### config.mk
export PLATFORM = asap7
export DESIGN_NAME = exec_mul_ctrl
export DESIGN_NICKNAME = d
export VERILOG_FILES = /design/src/rtl/exec_pkg.sv /design/src/rtl/mul_acc_reg.sv /design/src/rtl/exec_mul_ctrl.sv
export SDC_FILE = /design/constraint.sdc
export NUM_CORES = 1
export LEC_CHECK = 0
export ABC_AREA = 1
export ABC_CLOCK_PERIOD_IN_PS = 193
export BUFFER_PORTS_ARGS = -buffer_cell BUFx2_ASAP7_75t_R
export CORE_MARGIN = 1
export CORE_UTILIZATION = 40
export CORNER = BC
export DETAILED_ROUTE_END_ITERATION = 10
export PLACE_DENSITY_LB_ADDON = 0.3
export RECOVER_POWER = 100
export SYNTH_ARGS = -nofsm -noshare
export SYNTH_HDL_FRONTEND = slang
export SYNTH_SLANG_ARGS = --single-unit
### constraint.sdc
# times in ps, capacitances in fF
create_clock -name clk -period 193 [get_ports clk]
set_input_delay 19.3 -clock clk [delete_from_list [all_inputs] [get_ports clk]]
set_output_delay 19.3 -clock clk [all_outputs]
set_load 0.5 [all_outputs]
### src/rtl/exec_pkg.sv
// Shared execute-stage definitions: ALU op encodings and the multiply
// sequencer's state encoding and iteration count.
package exec_pkg;

  localparam logic [3:0] ALU_OP_ADD = 4'b0100;
  localparam int         MUL_ITER   = 16;

  typedef enum logic [1:0] {
    MUL_IDLE = 2'd0,
    MUL_RUN  = 2'd1,
    MUL_DONE = 2'd2
  } mul_state_e;

endpackage

### src/rtl/mul_acc_reg.sv
// Multiplicand register plus the {acc, mq} product shift register.
// Each shift step folds in the borrowed ALU's sum and carry-out.
module mul_acc_reg (
  input  logic        clk,
  input  logic        rst,
  input  logic        load,
  input  logic        shift,
  input  logic [15:0] op_a,
  input  logic [15:0] op_b,
  input  logic [15:0] alu_sum,
  input  logic        alu_cout,
  output logic [15:0] mcand,
  output logic [15:0] acc,
  output logic [15:0] mq,
  output logic [31:0] shift_val
);

  logic [15:0] mcand_d, mcand_q;
  logic [15:0] acc_d, acc_q;
  logic [15:0] mq_d, mq_q;

  // Dropping bit 0 of the 33-bit {cout, sum, mq} leaves exactly 32 bits.
  assign shift_val = {alu_cout, alu_sum, mq_q[15:1]};

  // Next-value selection: load takes priority over shift, otherwise hold.
  always_comb begin
    mcand_d = mcand_q;
    acc_d   = acc_q;
    mq_d    = mq_q;
    if (load) begin
      mcand_d = op_a;
      acc_d   = 16'h0000;
      mq_d    = op_b;
    end else if (shift) begin
      acc_d = shift_val[31:16];
      mq_d  = shift_val[15:0];
    end else begin
      mcand_d = mcand_q;
    end
  end

  // State registers with synchronous active-low reset.
  always_ff @(posedge clk) begin
    if (!rst) begin
      mcand_q <= 16'h0000;
      acc_q   <= 16'h0000;
      mq_q    <= 16'h0000;
    end else begin
      mcand_q <= mcand_d;
      acc_q   <= acc_d;
      mq_q    <= mq_d;
    end
  end

  assign mcand = mcand_q;
  assign acc   = acc_q;
  assign mq    = mq_q;

endmodule

### src/rtl/exec_mul_ctrl.sv
// Shift-and-add multiply sequencer that borrows the execute ALU for one
// add per iteration and stalls the pipeline while running.
module exec_mul_ctrl #(
  parameter int MUL_ITER = exec_pkg::MUL_ITER
) (
  input  logic        clk,
  input  logic        rst,
  input  logic        start,
  input  logic [15:0] op_a,
  input  logic [15:0] op_b,
  input  logic        flush,
  output logic        busy,
  output logic        done,
  output logic [15:0] result_lo,
  output logic [15:0] result_hi,
  output logic        alu_own,
  output logic [15:0] alu_a,
  output logic [15:0] alu_b,
  output logic [3:0]  alu_op,
  output logic        alu_cin,
  input  logic [15:0] alu_sum,
  input  logic        alu_cout
);
  import exec_pkg::*;

  localparam logic [3:0] CNT_LAST = 4'(MUL_ITER - 1);

  mul_state_e  state_d, state_q;
  logic [3:0]  cnt_d, cnt_q;
  logic        busy_d, busy_q;
  logic        done_d, done_q;
  logic [15:0] result_lo_d, result_lo_q;
  logic [15:0] result_hi_d, result_hi_q;
  logic        load_s, shift_s, accept_s, zero_s;
  logic [15:0] mcand_s, acc_s, mq_s;
  logic [31:0] shift_val_s;

  mul_acc_reg u_acc (
    .clk       (clk),
    .rst       (rst),
    .load      (load_s),
    .shift     (shift_s),
    .op_a      (op_a),
    .op_b      (op_b),
    .alu_sum   (alu_sum),
    .alu_cout  (alu_cout),
    .mcand     (mcand_s),
    .acc       (acc_s),
    .mq        (mq_s),
    .shift_val (shift_val_s)
  );

  assign accept_s = start & ~flush;
  assign zero_s   = (op_a == 16'h0000) | (op_b == 16'h0000);

  // Next-state, counter, datapath controls and result capture.
  always_comb begin
    state_d     = state_q;
    cnt_d       = cnt_q;
    load_s      = 1'b0;
    shift_s     = 1'b0;
    result_lo_d = result_lo_q;
    result_hi_d = result_hi_q;
    case (state_q)
      MUL_IDLE, MUL_DONE: begin
        if (accept_s && zero_s) begin
          state_d     = MUL_DONE;
          result_lo_d = 16'h0000;
          result_hi_d = 16'h0000;
        end else if (accept_s) begin
          state_d = MUL_RUN;
          load_s  = 1'b1;
          cnt_d   = 4'd0;
        end else begin
          state_d = MUL_IDLE;
        end
      end
      MUL_RUN: begin
        shift_s = 1'b1;
        cnt_d   = cnt_q + 4'd1;
        if (cnt_q == CNT_LAST) begin
          state_d     = MUL_DONE;
          result_hi_d = shift_val_s[31:16];
          result_lo_d = shift_val_s[15:0];
        end else begin
          state_d = MUL_RUN;
        end
      end
      default: begin
        state_d = MUL_IDLE;
      end
    endcase
    // A flush abandons everything, including a result about to be captured.
    if (flush) begin
      state_d     = MUL_IDLE;
      cnt_d       = cnt_q;
      load_s      = 1'b0;
      shift_s     = 1'b0;
      result_lo_d = result_lo_q;
      result_hi_d = result_hi_q;
    end else begin
      state_d = state_d;
    end
    busy_d = (state_d == MUL_RUN);
    done_d = (state_d == MUL_DONE);
  end

  // Control and result registers with synchronous active-low reset.
  always_ff @(posedge clk) begin
    if (!rst) begin
      state_q     <= MUL_IDLE;
      cnt_q       <= 4'd0;
      busy_q      <= 1'b0;
      done_q      <= 1'b0;
      result_lo_q <= 16'h0000;
      result_hi_q <= 16'h0000;
    end else begin
      state_q     <= state_d;
      cnt_q       <= cnt_d;
      busy_q      <= busy_d;
      done_q      <= done_d;
      result_lo_q <= result_lo_d;
      result_hi_q <= result_hi_d;
    end
  end

  // ALU request muxing, decoded purely from the state register.
  always_comb begin
    alu_own = 1'b0;
    alu_a   = 16'h0000;
    alu_b   = 16'h0000;
    alu_op  = 4'h0;
    alu_cin = 1'b0;
    if (state_q == MUL_RUN) begin
      alu_own = 1'b1;
      alu_a   = acc_s;
      alu_b   = mq_s[0] ? mcand_s : 16'h0000;
      alu_op  = ALU_OP_ADD;
    end else begin
      alu_own = 1'b0;
    end
  end

  assign busy      = busy_q;
  assign done      = done_q;
  assign result_lo = result_lo_q;
  assign result_hi = result_hi_q;

endmodule

; After elaboration in Yosys (flattened, before gate mapping)
; Cells that the tools add are included.
[word_totals]
elab_cells = 58
in_bits = 53
reg_bits = 88
[classes]
addsub = 1
bitwise_logic = 4
reduce_logical = 10
eq_ne = 9
mux = 25
[ops]
columns = op, n
row1 = $mux 16, 8
row2 = $pmux 16 s2, 2
row3 = $logic_not 16->1, 2
row4 = $mux 4, 2
row5 = $ne 2x2->1 const B, 4
row6 = $pmux 4 s2, 1
row7 = $reduce_and 4->1, 2
row8 = $mux 1, 7
row9 = $mux 2, 3
row10 = $add 4x1->4 const B, 1
row11 = $eq 2x1->1 const B, 2
row12 = $eq 2x2->1 const B, 2
row13 = $eq 4x4->1 const B, 1
row14 = $pmux 2 s2, 1
row15 = $reduce_bool 2->1, 2
row16 = $reduce_or 2->1, 2
row17 = $mux 3, 1
row18 = $logic_not 2->1, 1
row19 = $not 1->1, 2
row20 = $and 1x1->1, 1
row21 = $logic_and 1x1->1, 1
row22 = $or 1x1->1, 1

; Depth between registers and ports, before layout
; Gate-level depths: netlist (run 1).
[depth]
word_depth = 7
mapped_depth = 10
ltp_nobuf = 8

; Modules after synthesis
; From an unflattened synthesis (run 1), not the netlist that was laid out.
[hier_totals]
cells_unflattened = 662
area_unflattened_um2 = 74.096
[modules_own_cells]
columns = module, n_inst, seq_area_each_um2, cells_each, area_each_um2
row1 = mul_acc_reg, 1, 13.997, 326, 37.544
row2 = exec_mul_ctrl, 1, 11.081, 336, 36.552

; Least setup slack after synthesis (run 1)
; No wires, ideal clock.
[synth_timing]
path_kind = register to register
startpoint = reg cnt_q[0]
endpoint = reg result_hi_q[3] (netlist: result_hi[3])
n_path_buf = 1
setup_slack_ps = 4.8
setup_time_ps = 14.0
required_time_ps = 179.0
arrival_ps = 174.2
path_stages_with_launch = 9
path_cell_list = DFFHQNx1 NOR2x1 AND2x2 NAND3x2 INVx2 AOI21x1 BUFx6f NAND2x1 AOI21x1
[synth_via]
elab_chain_cells = 3
[synth_lines]
columns = element, line_no
row1 = start: declaration, exec_mul_ctrl.sv:29  ; logic [3:0] cnt_d, cnt_q;
row2 = start signal: assignment, exec_mul_ctrl.sv:119  ; cnt_q <= cnt_d;
row3 = $eq 4x4->1, exec_mul_ctrl.sv:81  ; if (cnt_q == CNT_LAST) begin
row4 = $ne 2x2->1 (no source line), -
row5 = $reduce_and 4->1 (no source line), -
row6 = end signal: assignment, exec_mul_ctrl.sv:123  ; result_hi_q <= result_hi_d;
row7 = end: declaration, exec_mul_ctrl.sv:33  ; logic [15:0] result_hi_d, result_hi_q;
; Every way passes these cells.
; A chain may end at the register's enable or synchronous reset.

==> results of run 1 <==
==> cell usage after synthesis <==
library cell	instances
OR4x1	32
OA21x2	30
AO21x1	32
OAI21x1	1
INVx2	2
NAND2x1	46
BUFx4f	1
TIELOx1	1
BUFx3	1
NAND3x1	5
NAND3x2	1
NOR2x1	78
BUFx2	40
DFFHQNx1	86
AND3x1	34
BUFx6f	5
NOR3x1	2
AOI21x1	55
AOI211x1	17
AND2x2	1
INVx1	80
==> worst max path at each step <==
stage / startpoint / to
floorplan: cnt_q[0] / result_hi[3]
global placement: cnt_q[1] / result_lo[11]
detailed placement: cnt_q[1] / result_lo[11]
CTS: busy / alu_a[9]
global route: busy / alu_a[9]
finish: busy / alu_a[3]
==> per-stage QoR <==
step / TNS, ps / worst slack, ps / hold slack, ps
3_3_place_gp: 0 / 14.37 / 29.30
6_report: -29.48 / -2.593 / 2.666
3_5_place_dp: 0 / 11.10 / 29.03
5_1_grt: -252.4 / -10.63 / 1.711
4_1_cts: -51.65 / -3.523 / 0.6541
2_1_floorplan: 0 / 4.802 / 14.56
==> state kept, by name (all words and copies together), names as in the netlist <==
register	count
u_acc.acc	16
busy	1
state_q	1
result_lo	16
u_acc.mcand	16
u_acc.mq	16
cnt_q	4
result_hi	16
==> what timing repair did <==
item                                    4_1_cts  5_1_grt
hold buffers                                 80        0
endpoints found under the setup margin       32       49
pin swaps                                     9        7
gates cloned                                  2        0
endpoints found under the hold margin        64        0
setup buffers                                 5        3
gates resized for setup                      38        7
==> cell type report <==
| type | instances | area, µm² |
|---|---|---|
| Tie cell | 4 | 0.1750 |
| Clock buffer | 14 | 1.502 |
| Timing Repair Buffer | 235 | 19.11 |
| Inverter | 82 | 3.660 |
| Sequential cell | 86 | 25.08 |
| Multi-Input combinational cell | 334 | 34.34 |
| Fill cell | 882 | 76.49 |
| Tap cell | 94 | 2.741 |
==> kinds of logic (layout without fill, tap and decap cells) <==
| group | after synthesis | after routing | share of synthesized area |
|---|---|---|---|
| simple gates | 199 | 199 | 0.2794 |
| buf+inv | 129 | 331 | 0.1122 |
| flops | 86 | 86 | 0.3769 |
| other cells | 1 | 4 | 0.0006573 |
| compound gates | 135 | 135 | 0.2309 |
==> per-layer routing <==
| metal | track usage | vias to the layer above | share of wire |
|---|---|---|---|
| M7 | 0 | - | 0 |
| M6 | 0 | 0 | 0 |
| M5 | 0.03357 | 0 | 0.043 |
| M4 | 0.02203 | 76 | 0.069 |
| M3 | 0.1702 | 248 | 0.49 |
| M2 | 0.1870 | 2792 | 0.39 |
| M1 | - | 2177 | - |
==> worst max-delay path, stage by stage, from the launching register on <==
cell and delay (ps):
DFFHQNx1 42, BUFx3 18, NOR2x2 14, INVx3 11, BUFx6f 17, NOR2x1 9, BUFx2 15
==> power by group <==
part / total (mW) / switching (mW) / internal, mW
Combinational: 0.216 / 0.109 / 0.107
Clock: 0.396 / 0.222 / 0.174
Sequential: 0.710 / 0.0164 / 0.694
==> run metrics, run 1 <==
synthesized area per cell 0.1210 µm²; total number of yosys warnings 1; reg-to-reg critical path endpoint u_acc.mcand[12]; drt drc 0; setup repair after global routing missed its margin true; M2 Wirelength between 600 and 700 µm; Slew Limit Fails 0; die height around 15 µm; Skew-Pair Late Insertion Delay 47 ps; Max clock buf depth 2; # diodes 0; Synth top area share 0.3769; fmax 5113 MHz; Layout Skew about 2.6 ps; grt total ovfl 0; setup violators final 25; fin cells roughly 850; gate count after technology mapping 550; clk sink count between 80 and 90; main area contributors after synthesis DFFHQNx1 38%, NOR2x1 10%, AOI21x1 9.6%, NAND2x1 6.0%, INVx1 5.3%; number of routed nets with antenna violations 0; LEAKAGE between 50 and 60 nW; CP required 174 ps; design area just under 90 µm²; Final Hold Viols 0; Tot GR Track Use 0.08489; largest net degree at the start of global routing 34; port buffer count 120; drt pass-1 iters 4; Area growth syn-to-layout 30.15%; H-tree levels 3; Chip Width between 10 and 15 µm; Num CTS Buffers 9; M4 wire len around 110 µm; CTS tree done; DPL Wire Length approximately 1100 µm; Hold EP u_acc.mq[4]; Worst Setup Slack, final -2.593 ps; Max-slew headroom 0.7003; vias after detailed routing 5293; Startpoint Class flop; failing checks negative setup slack; hold path depth 5; Slew @ Worst Pin ~96 ps; Seq/Total Area, Yosys 0.3769; Starting Density 0.4080; critical path fanouts, max 9; # IOs roughly 130; GP Congestion roughly 0.58; Crit. End Element output pin; maxcap violations 0; DP Area 77.58 µm²; die footprint roughly 220 µm²; R2R Path Start busy; initial drt markers 127; Vias/cell ~6.2; worst hold start op_b[4]; Hold Path Class input pin to flop; Peak VDD IR 4052 µV; data arrival time of the worst path 176 ps; most frequent cells in the layout 171 x BUFx2, 86 x DFFHQNx1, 78 x INVx1; first-pass GRT wire length around 2500 µm; WL M3 748 µm; register bit total from synthesis 86; Worst-path clk slew between 15 and 20 ps; Tcrit/Tclk final 1.013; Unique masters post-synth 21; area leader, netlist DFFHQNx1; crit path kind flop to output pin; status finished, violations left; reg2reg setup slack roughly 5.8 ps; NumNets Final 805; vias in the first global route ~5200; core box area 163.1 µm²; commonest non-fill, non-tap cell in the layout BUFx2; Rows 47; Util after Layout 0.5310; final wirelength between 1500 and 2000 µm; R2R depth 6; ratio of cells with drive above 1 in the final layout 0.3854; PwrDens between 15000 and 20000 nW/µm²; minimum clock period after layout a little under 200 ps; power consumption ~1.3 mW; CTS root buffer BUFx4; area of the mapped netlist approximately 67 µm²; wire per inst 1.794 µm; placed instance count 745
Power figures use the tool's default switching activity.
==> run 2, diff against run 1 <==
--- a/config.mk
+++ b/config.mk
@@ -8,7 +8,6 @@
 export ABC_AREA = 1
 export ABC_CLOCK_PERIOD_IN_PS = 193
 export BUFFER_PORTS_ARGS = -buffer_cell BUFx2_ASAP7_75t_R
-export CORE_MARGIN = 1
 export CORE_UTILIZATION = 40
 export CORNER = BC
 export DETAILED_ROUTE_END_ITERATION = 10
@@ -16,4 +15,6 @@
 export RECOVER_POWER = 100
 export SYNTH_ARGS = -nofsm -noshare
 export SYNTH_HDL_FRONTEND = slang
+export SYNTH_HIERARCHICAL = 1
+export SYNTH_MINIMUM_KEEP_SIZE = 0
 export SYNTH_SLANG_ARGS = --single-unit
==> run metrics, run 2 <==
LEAKAGE 58.21 nW (+8.5%); critical path fanouts, max 8 (-1); Max clock buf depth 2 (unchanged); ratio of cells with drive above 1 in the final layout 0.3462 (-0.03923); Vias/cell 5.848 (-6.2%); synthesized area per cell 0.1119 µm² (-7.5%); H-tree levels 3 (unchanged); Final Hold Viols 0 (unchanged); Max-slew headroom 0.7500 (+0.04975); combined area of the multi-input logic cells 37.02 µm² (+7.8%); Startpoint Class flop; PwrDens 16710 nW/µm² (+9.5%); fin cells 955 (+12%); grt total ovfl 0 (unchanged); initial drt markers 75 (-41%); status finished, violations left; Compound-Gate Fraction of Synth Area 0.1830 (-0.04794); Synth top area share 0.3384 (-0.03841); wire per inst 1.630 µm (-9.1%); placed instance count 862 (+16%); vias after detailed routing 5585 (+5.5%); CTS tree done; Hold Path Class input pin to flop; adder-cell area share of the yosys netlist 0 (unchanged); Worst-path clk slew 22 ps (+3 ps); Peak VDD IR 4537 µV (+12%); Tcrit/Tclk final 1.012 (-0.001811); Unique masters post-synth 25 (+19%); port buffer count 120 (unchanged); drt drc 0 (unchanged); clk sink count 86 (unchanged); GR Layer Usage M3 0.1506 (-0.01952); main area contributors after synthesis DFFHQNx1 34%, NOR2x1 14%, AND3x1 9.4%, INVx1 7.4%, AOI21x1 6.3%; Rows 50 (+6.4%); register bit total from synthesis 86 (unchanged); Crit. End Element flop; XOR/XNOR share of the synthesized area 0 (unchanged); M2 Track Usage GR 0.1750 (-0.01198); most frequent cells in the layout 172 x BUFx2, 123 x INVx1, 119 x NOR2x1; Layout Skew 3.278 ps (+0.6286 ps); largest net degree at the start of global routing 50 (+47%); setup repair after global routing missed its margin true; Skew-Pair Late Insertion Delay 49 ps (+2 ps); Starting Density 0.4049 (-0.003066); simple-gate share of the synthesized area 0.3142 (+0.03489); Post-synth ARST share 0 (unchanged); largest family of logic cells by synthesized area simple AND/OR/NAND/NOR gates; Top FF cell, synth DFFHQNx1; crit path kind flop to flop; M4 usage 0.03107 (+0.009040); total number of yosys warnings 33 (+32); GP Congestion 0.5528 (-4.3%); Seq/Total Area, Yosys 0.3384 (-0.03841); number of routed nets with antenna violations 0 (unchanged); Register Area 25.09 µm² (about the same); Tot GR Track Use 0.07792 (-0.006977); core box area 183.0 µm² (+12%); # IOs 125 (unchanged); fmax 5122 MHz (+0.18%); vias in the first global route 5520 (+6.1%); Chip Width 15.61 µm (+4.8%); CTS root buffer BUFx4; design area 94.55 µm² (+9.2%); Setup TNS -16.29 ps (+13.18 ps); data arrival time of the worst path 235 ps (+59 ps); Area growth syn-to-layout 27.61%; GRT Max-Usage Layer M2; failing checks negative setup slack; NumNets Final 903 (+12%); DP Area 84.74 µm² (+9.2%); commonest non-fill, non-tap cell in the layout BUFx2; die height 15.61 µm (+4.8%); CP required 233 ps (+59 ps); Slew Limit Fails 0 (unchanged); gate count after technology mapping 662 (+20%); DPL Wire Length 1110 µm (+3.4%); most frequent cell after synthesis INVx1; maxcap violations 0 (unchanged); area of the mapped netlist 74.10 µm² (+11%); Slew @ Worst Pin 79.99 ps (-15.92 ps); Num CTS Buffers 9 (unchanged); die footprint 243.7 µm² (+9.8%); drt pass-1 iters 4 (unchanged); # diodes 0 (unchanged); area leader, netlist DFFHQNx1; first-pass GRT wire length 2520 µm (+2.4%); FILL cells 906 (+2.7%); minimum clock period after layout 195.2 ps (-0.3496 ps); final wirelength 1557 µm (+2.2%); Worst Setup Slack, final -2.243 ps (+0.3496 ps); setup violators final 25 (unchanged); synth cell count leaders 126 x INVx1, 119 x NOR2x1, 86 x DFFHQNx1
==> run 2: path summary, 6_finish.rpt <==
kind / start / end / slack, ps / depth (start not counted)
setup / recovery: busy / result_hi[1] / -2 / 9
hold / removal: op_a[15] / u_acc/mcand[15] / 4 / 5
setup reg to reg: busy / result_hi[1] / -2 / 9
hold reg to reg: u_acc/mcand[10] / u_acc/mcand[10] / 38 / 1
==> run 2: layout make-up <==
cell class	instances	share of cell area
inverters	130	0.06168
multi-input cells	369	0.3915
tie cells	4	0.001850
repair buffers	250	0.2221
flip-flops and latches	86	0.2654
clock buffers	11	0.01897
clock inverters	5	0.007710
well taps	100	0.03084
==> run 2: kinds of logic (layout without fill, tap and decap cells) <==
group | count (synthesis) | after routing
flip-flops | 86 | 86
other | 1 | 4
AND/OR/NAND/NOR | 256 | 256
AO/OA/AOI/OAI | 113 | 113
buffers and inverters | 206 | 396
==> run 2: report_power, final <==
group	leakage, nW	internal [mW]	total, mW	switching (mW)
Combinational	42.1	0.143	0.307	0.164
Sequential	14.1	0.706	0.730	0.0234
Clock	2.02	0.271	0.543	0.272
Total	58.2	1.12	1.58	0.459
==> run 2: through the flow <==
stage / setup slack (ps) / util / total power, mW / hold WS, ps
finish: -2.243 / 0.5167 / 1.580 / 3.785
global route: -9.396 / 0.5167 / 1.622 / 1.382
CTS: -2.759 / 0.5089 / 1.576 / 2.234
detailed placement: -28.81 / 0.4631 / 1.018 / 35.54
global placement: -25.60 / 0.4631 / 1.016 / 35.38
floorplan: -18.28 / - / 0.9650 / 18.05
==> run 2: critical path: stages, from the launching register on <==
cell,delay [ps]
DFFHQNx1,44
INVx2,13
NAND2x2,14
BUFx3,17
AO21x2,16
NAND2x2,9
AOI21x1,27
BUFx6f,23
NOR2x1,11
NOR2x1,9
==> run 2: timing repair <==
item,4_1_cts,5_1_grt
pin swaps,1,3
endpoints found under the hold margin,57,0
cloned,2,6
hold buffers,66,0
endpoints found under the setup margin,35,92
setup buffers,4,0
resized for setup,32,27
==> run 2: routing by layer <==
layer	wire (µm)	share of wire
M2	627	0.40
M3	739	0.47
M4	131	0.084
M5	58	0.037
M6	0	0
M7	0	0
==> run 3, diff against run 2 <==
--- a/config.mk
+++ b/config.mk
@@ -6,7 +6,7 @@
 export NUM_CORES = 1
 export LEC_CHECK = 0
 export ABC_AREA = 1
-export ABC_CLOCK_PERIOD_IN_PS = 193
+export ABC_CLOCK_PERIOD_IN_PS = 250
 export BUFFER_PORTS_ARGS = -buffer_cell BUFx2_ASAP7_75t_R
 export CORE_UTILIZATION = 40
 export CORNER = BC
@@ -15,6 +15,4 @@
 export RECOVER_POWER = 100
 export SYNTH_ARGS = -nofsm -noshare
 export SYNTH_HDL_FRONTEND = slang
-export SYNTH_HIERARCHICAL = 1
-export SYNTH_MINIMUM_KEEP_SIZE = 0
 export SYNTH_SLANG_ARGS = --single-unit
==> constraint.sdc (replaced) <==
# times in ps, capacitances in fF
create_clock -name clk -period 250 [get_ports clk]
set_input_delay 25 -clock clk [delete_from_list [all_inputs] [get_ports clk]]
set_output_delay 25 -clock clk [all_outputs]
set_load 0.5 [all_outputs]
==> run metrics, run 3 (synthesis gave the netlist of run 1 again) <==
status finished, final reports clean; LEAKAGE 46.88 nW (-19%); GP Congestion 0.5649 (+2.2%); Sw Pwr 0.2685 mW (-41%); Max clock buf depth 2 (unchanged); NumNets Final 746 (-17%); Chip Width 14.90 µm (-4.6%); most frequent cells in the layout 165 x BUFx2, 86 x DFFHQNx1, 79 x INVx1; Num CTS Buffers 9 (unchanged); R2R Path Start cnt_q[0]; Tcrit/Tclk final 0.9640; minimum clock period after layout ~240 ps; fmax between 4000 and 5000 MHz; vias in the first global route 4827 (-13%); drt pass-1 iters 4 (unchanged); setup violators final 0 (-100%); core box area 163.1 µm² (-11%); sequential power share 0.517 (+0.055); Starting Density 0.4080 (+0.003066); commonest non-fill, non-tap cell in the layout BUFx2; internal power 0.7919 mW (-29%); initial drt markers 111 (+48%); combinational share of power 0.134 (-0.060); Hold Path Class input pin to flop; Crit. Startpoint busy; power consumption 1.061 mW (-33%); first-pass GRT wire length 2317 µm (-8.1%); drt drc 0 (unchanged); post-CTS setup buffer count 0 (-4); switch share 0.2532 (-0.03729); # IOs 125 (unchanged); hold path depth 4 (-1); CTS tree done; data arrival time of the worst path 216 ps (-19 ps); critical path fanouts, max 33 (+25); Max-slew headroom 0.5339 (-0.2161); port buffer count 120 (unchanged); Setup TNS 0 ps (+16.29 ps); maxcap violations 0 (unchanged); Worst Setup Slack, final 8.994 ps (+11.24 ps); Clock power frac 0.350 (+0.006); Tot GR Track Use 0.08009 (+0.002177); Crit. End Element output pin; Rows 47 (-6.0%); Layout Skew 3.339 ps (+0.06158 ps); Skew-Pair Late Insertion Delay 48 ps (about the same); # diodes 0 (unchanged); die footprint 221.9 µm² (-8.9%); CTS root buffer BUFx4; largest net degree at the start of global routing 34 (-32%); clk sink count 86 (unchanged); Slew @ Worst Pin 149.2 ps (+69.16 ps); worst hold start alu_sum[2]; final wirelength 1449 µm (-6.9%); wire per inst 1.830 µm (+12%); R2R depth 8 (-1); Startpoint Class flop; Final Hold Viols 0 (unchanged); Vias/cell 6.412 (+9.6%); DPL Wire Length 1059 µm (-4.6%); CP required 225 ps (-8 ps); H-tree levels 3 (unchanged); PwrDens 13140 nW/µm² (-21%); Peak VDD IR 4334 µV (-4.5%); vias after detailed routing 5078 (-9.1%); number of routed nets with antenna violations 0 (unchanged); Worst-path clk slew 19 ps (-3 ps); die height 14.90 µm (-4.6%); crit path kind flop to output pin; Slew Limit Fails 0 (unchanged); Area growth syn-to-layout 21.32%; setup repair after global routing missed its margin false; post-place setup slack 42.54 ps (+71.36 ps); ratio of cells with drive above 1 in the final layout 0.3252 (-0.02098); grt total ovfl 0 (unchanged)
[run 3: cell types whose count changed in the layout (fill, tap and decap cells not counted), sizes merged]
| cell | delta |
|---|---|
| NAND2 | -6 |
| OAI21 | -33 |
| OR4 | +31 |
| CKINVDC | -1 |
| AO21 | +11 |
| AND2 | -1 |
| BUF | -70 |
| NOR3 | +2 |
| AND3 | -46 |
| NOR2 | -43 |
| AOI21 | +15 |
| OA21 | +29 |
| INV | -51 |
| NAND3 | +6 |
[run 3: per-stage QoR]
stage               cells    util  area, µm²  hold slack [ps]
floorplan             553       -      66.67            20.26
global placement      738  0.4684      76.38            33.79
detailed placement    738  0.4684      76.38            34.51
CTS                   789  0.4964      80.96          0.08282
global route          792  0.4950      80.73         0.006294
finish                792  0.4950      80.73            2.167
[run 3: path summary, 6_finish.rpt]
check,to,slack (ps)
hold / removal,result_hi[1],2
hold reg to reg,u_acc.mcand[7],41
setup reg to reg,result_hi[8],11
setup / recovery,alu_a[9],9
[run 3: what timing repair did]
action / 4_1_cts / 5_1_grt
setup endpoints to repair: 16 / 16
resized for setup: 1 / 3
pin swaps: 0 / 0
hold buffers: 35 / 3
endpoints found under the hold margin: 34 / 3
[run 3: power groups by stage]
stage               clock network [mW]  registers (mW)  logic [mW]
detailed placement                   0           0.568       0.131
global route                     0.391           0.548       0.149
CTS                              0.376           0.548       0.143
global placement                     0           0.568       0.130
floorplan                            0           0.565      0.0969
finish                           0.371           0.548       0.142
[run 3: cell type report]
cell class / count / area (µm²)
clock buffers: 15 / 1.925
clock inverters: 1 / 0.07290
fillers: 870 / 82.36
inverters: 82 / 3.630
multi-input cells: 334 / 33.96
flip-flops and latches: 86 / 25.08
well taps: 94 / 2.741
tie cells: 4 / 0.1750
repair buffers: 176 / 13.15
[run 3: routing by layer]
layer	global-route usage	wire [µm]	vias to the layer above
M1	-	-	2062
M2	0.1811	573	2641
M3	0.1492	670	288
M4	0.02309	120	87
M5	0.03944	84	0
M6	0	0	0
M7	0	0	-
[run 3: critical path, cell delays in order (launching register included)]
cell	delay (ps)
DFFHQNx1	48
BUFx6f	26
NOR2x1	18
INVx1	11
BUFx4f	23
NOR2x1	13
BUFx2	15
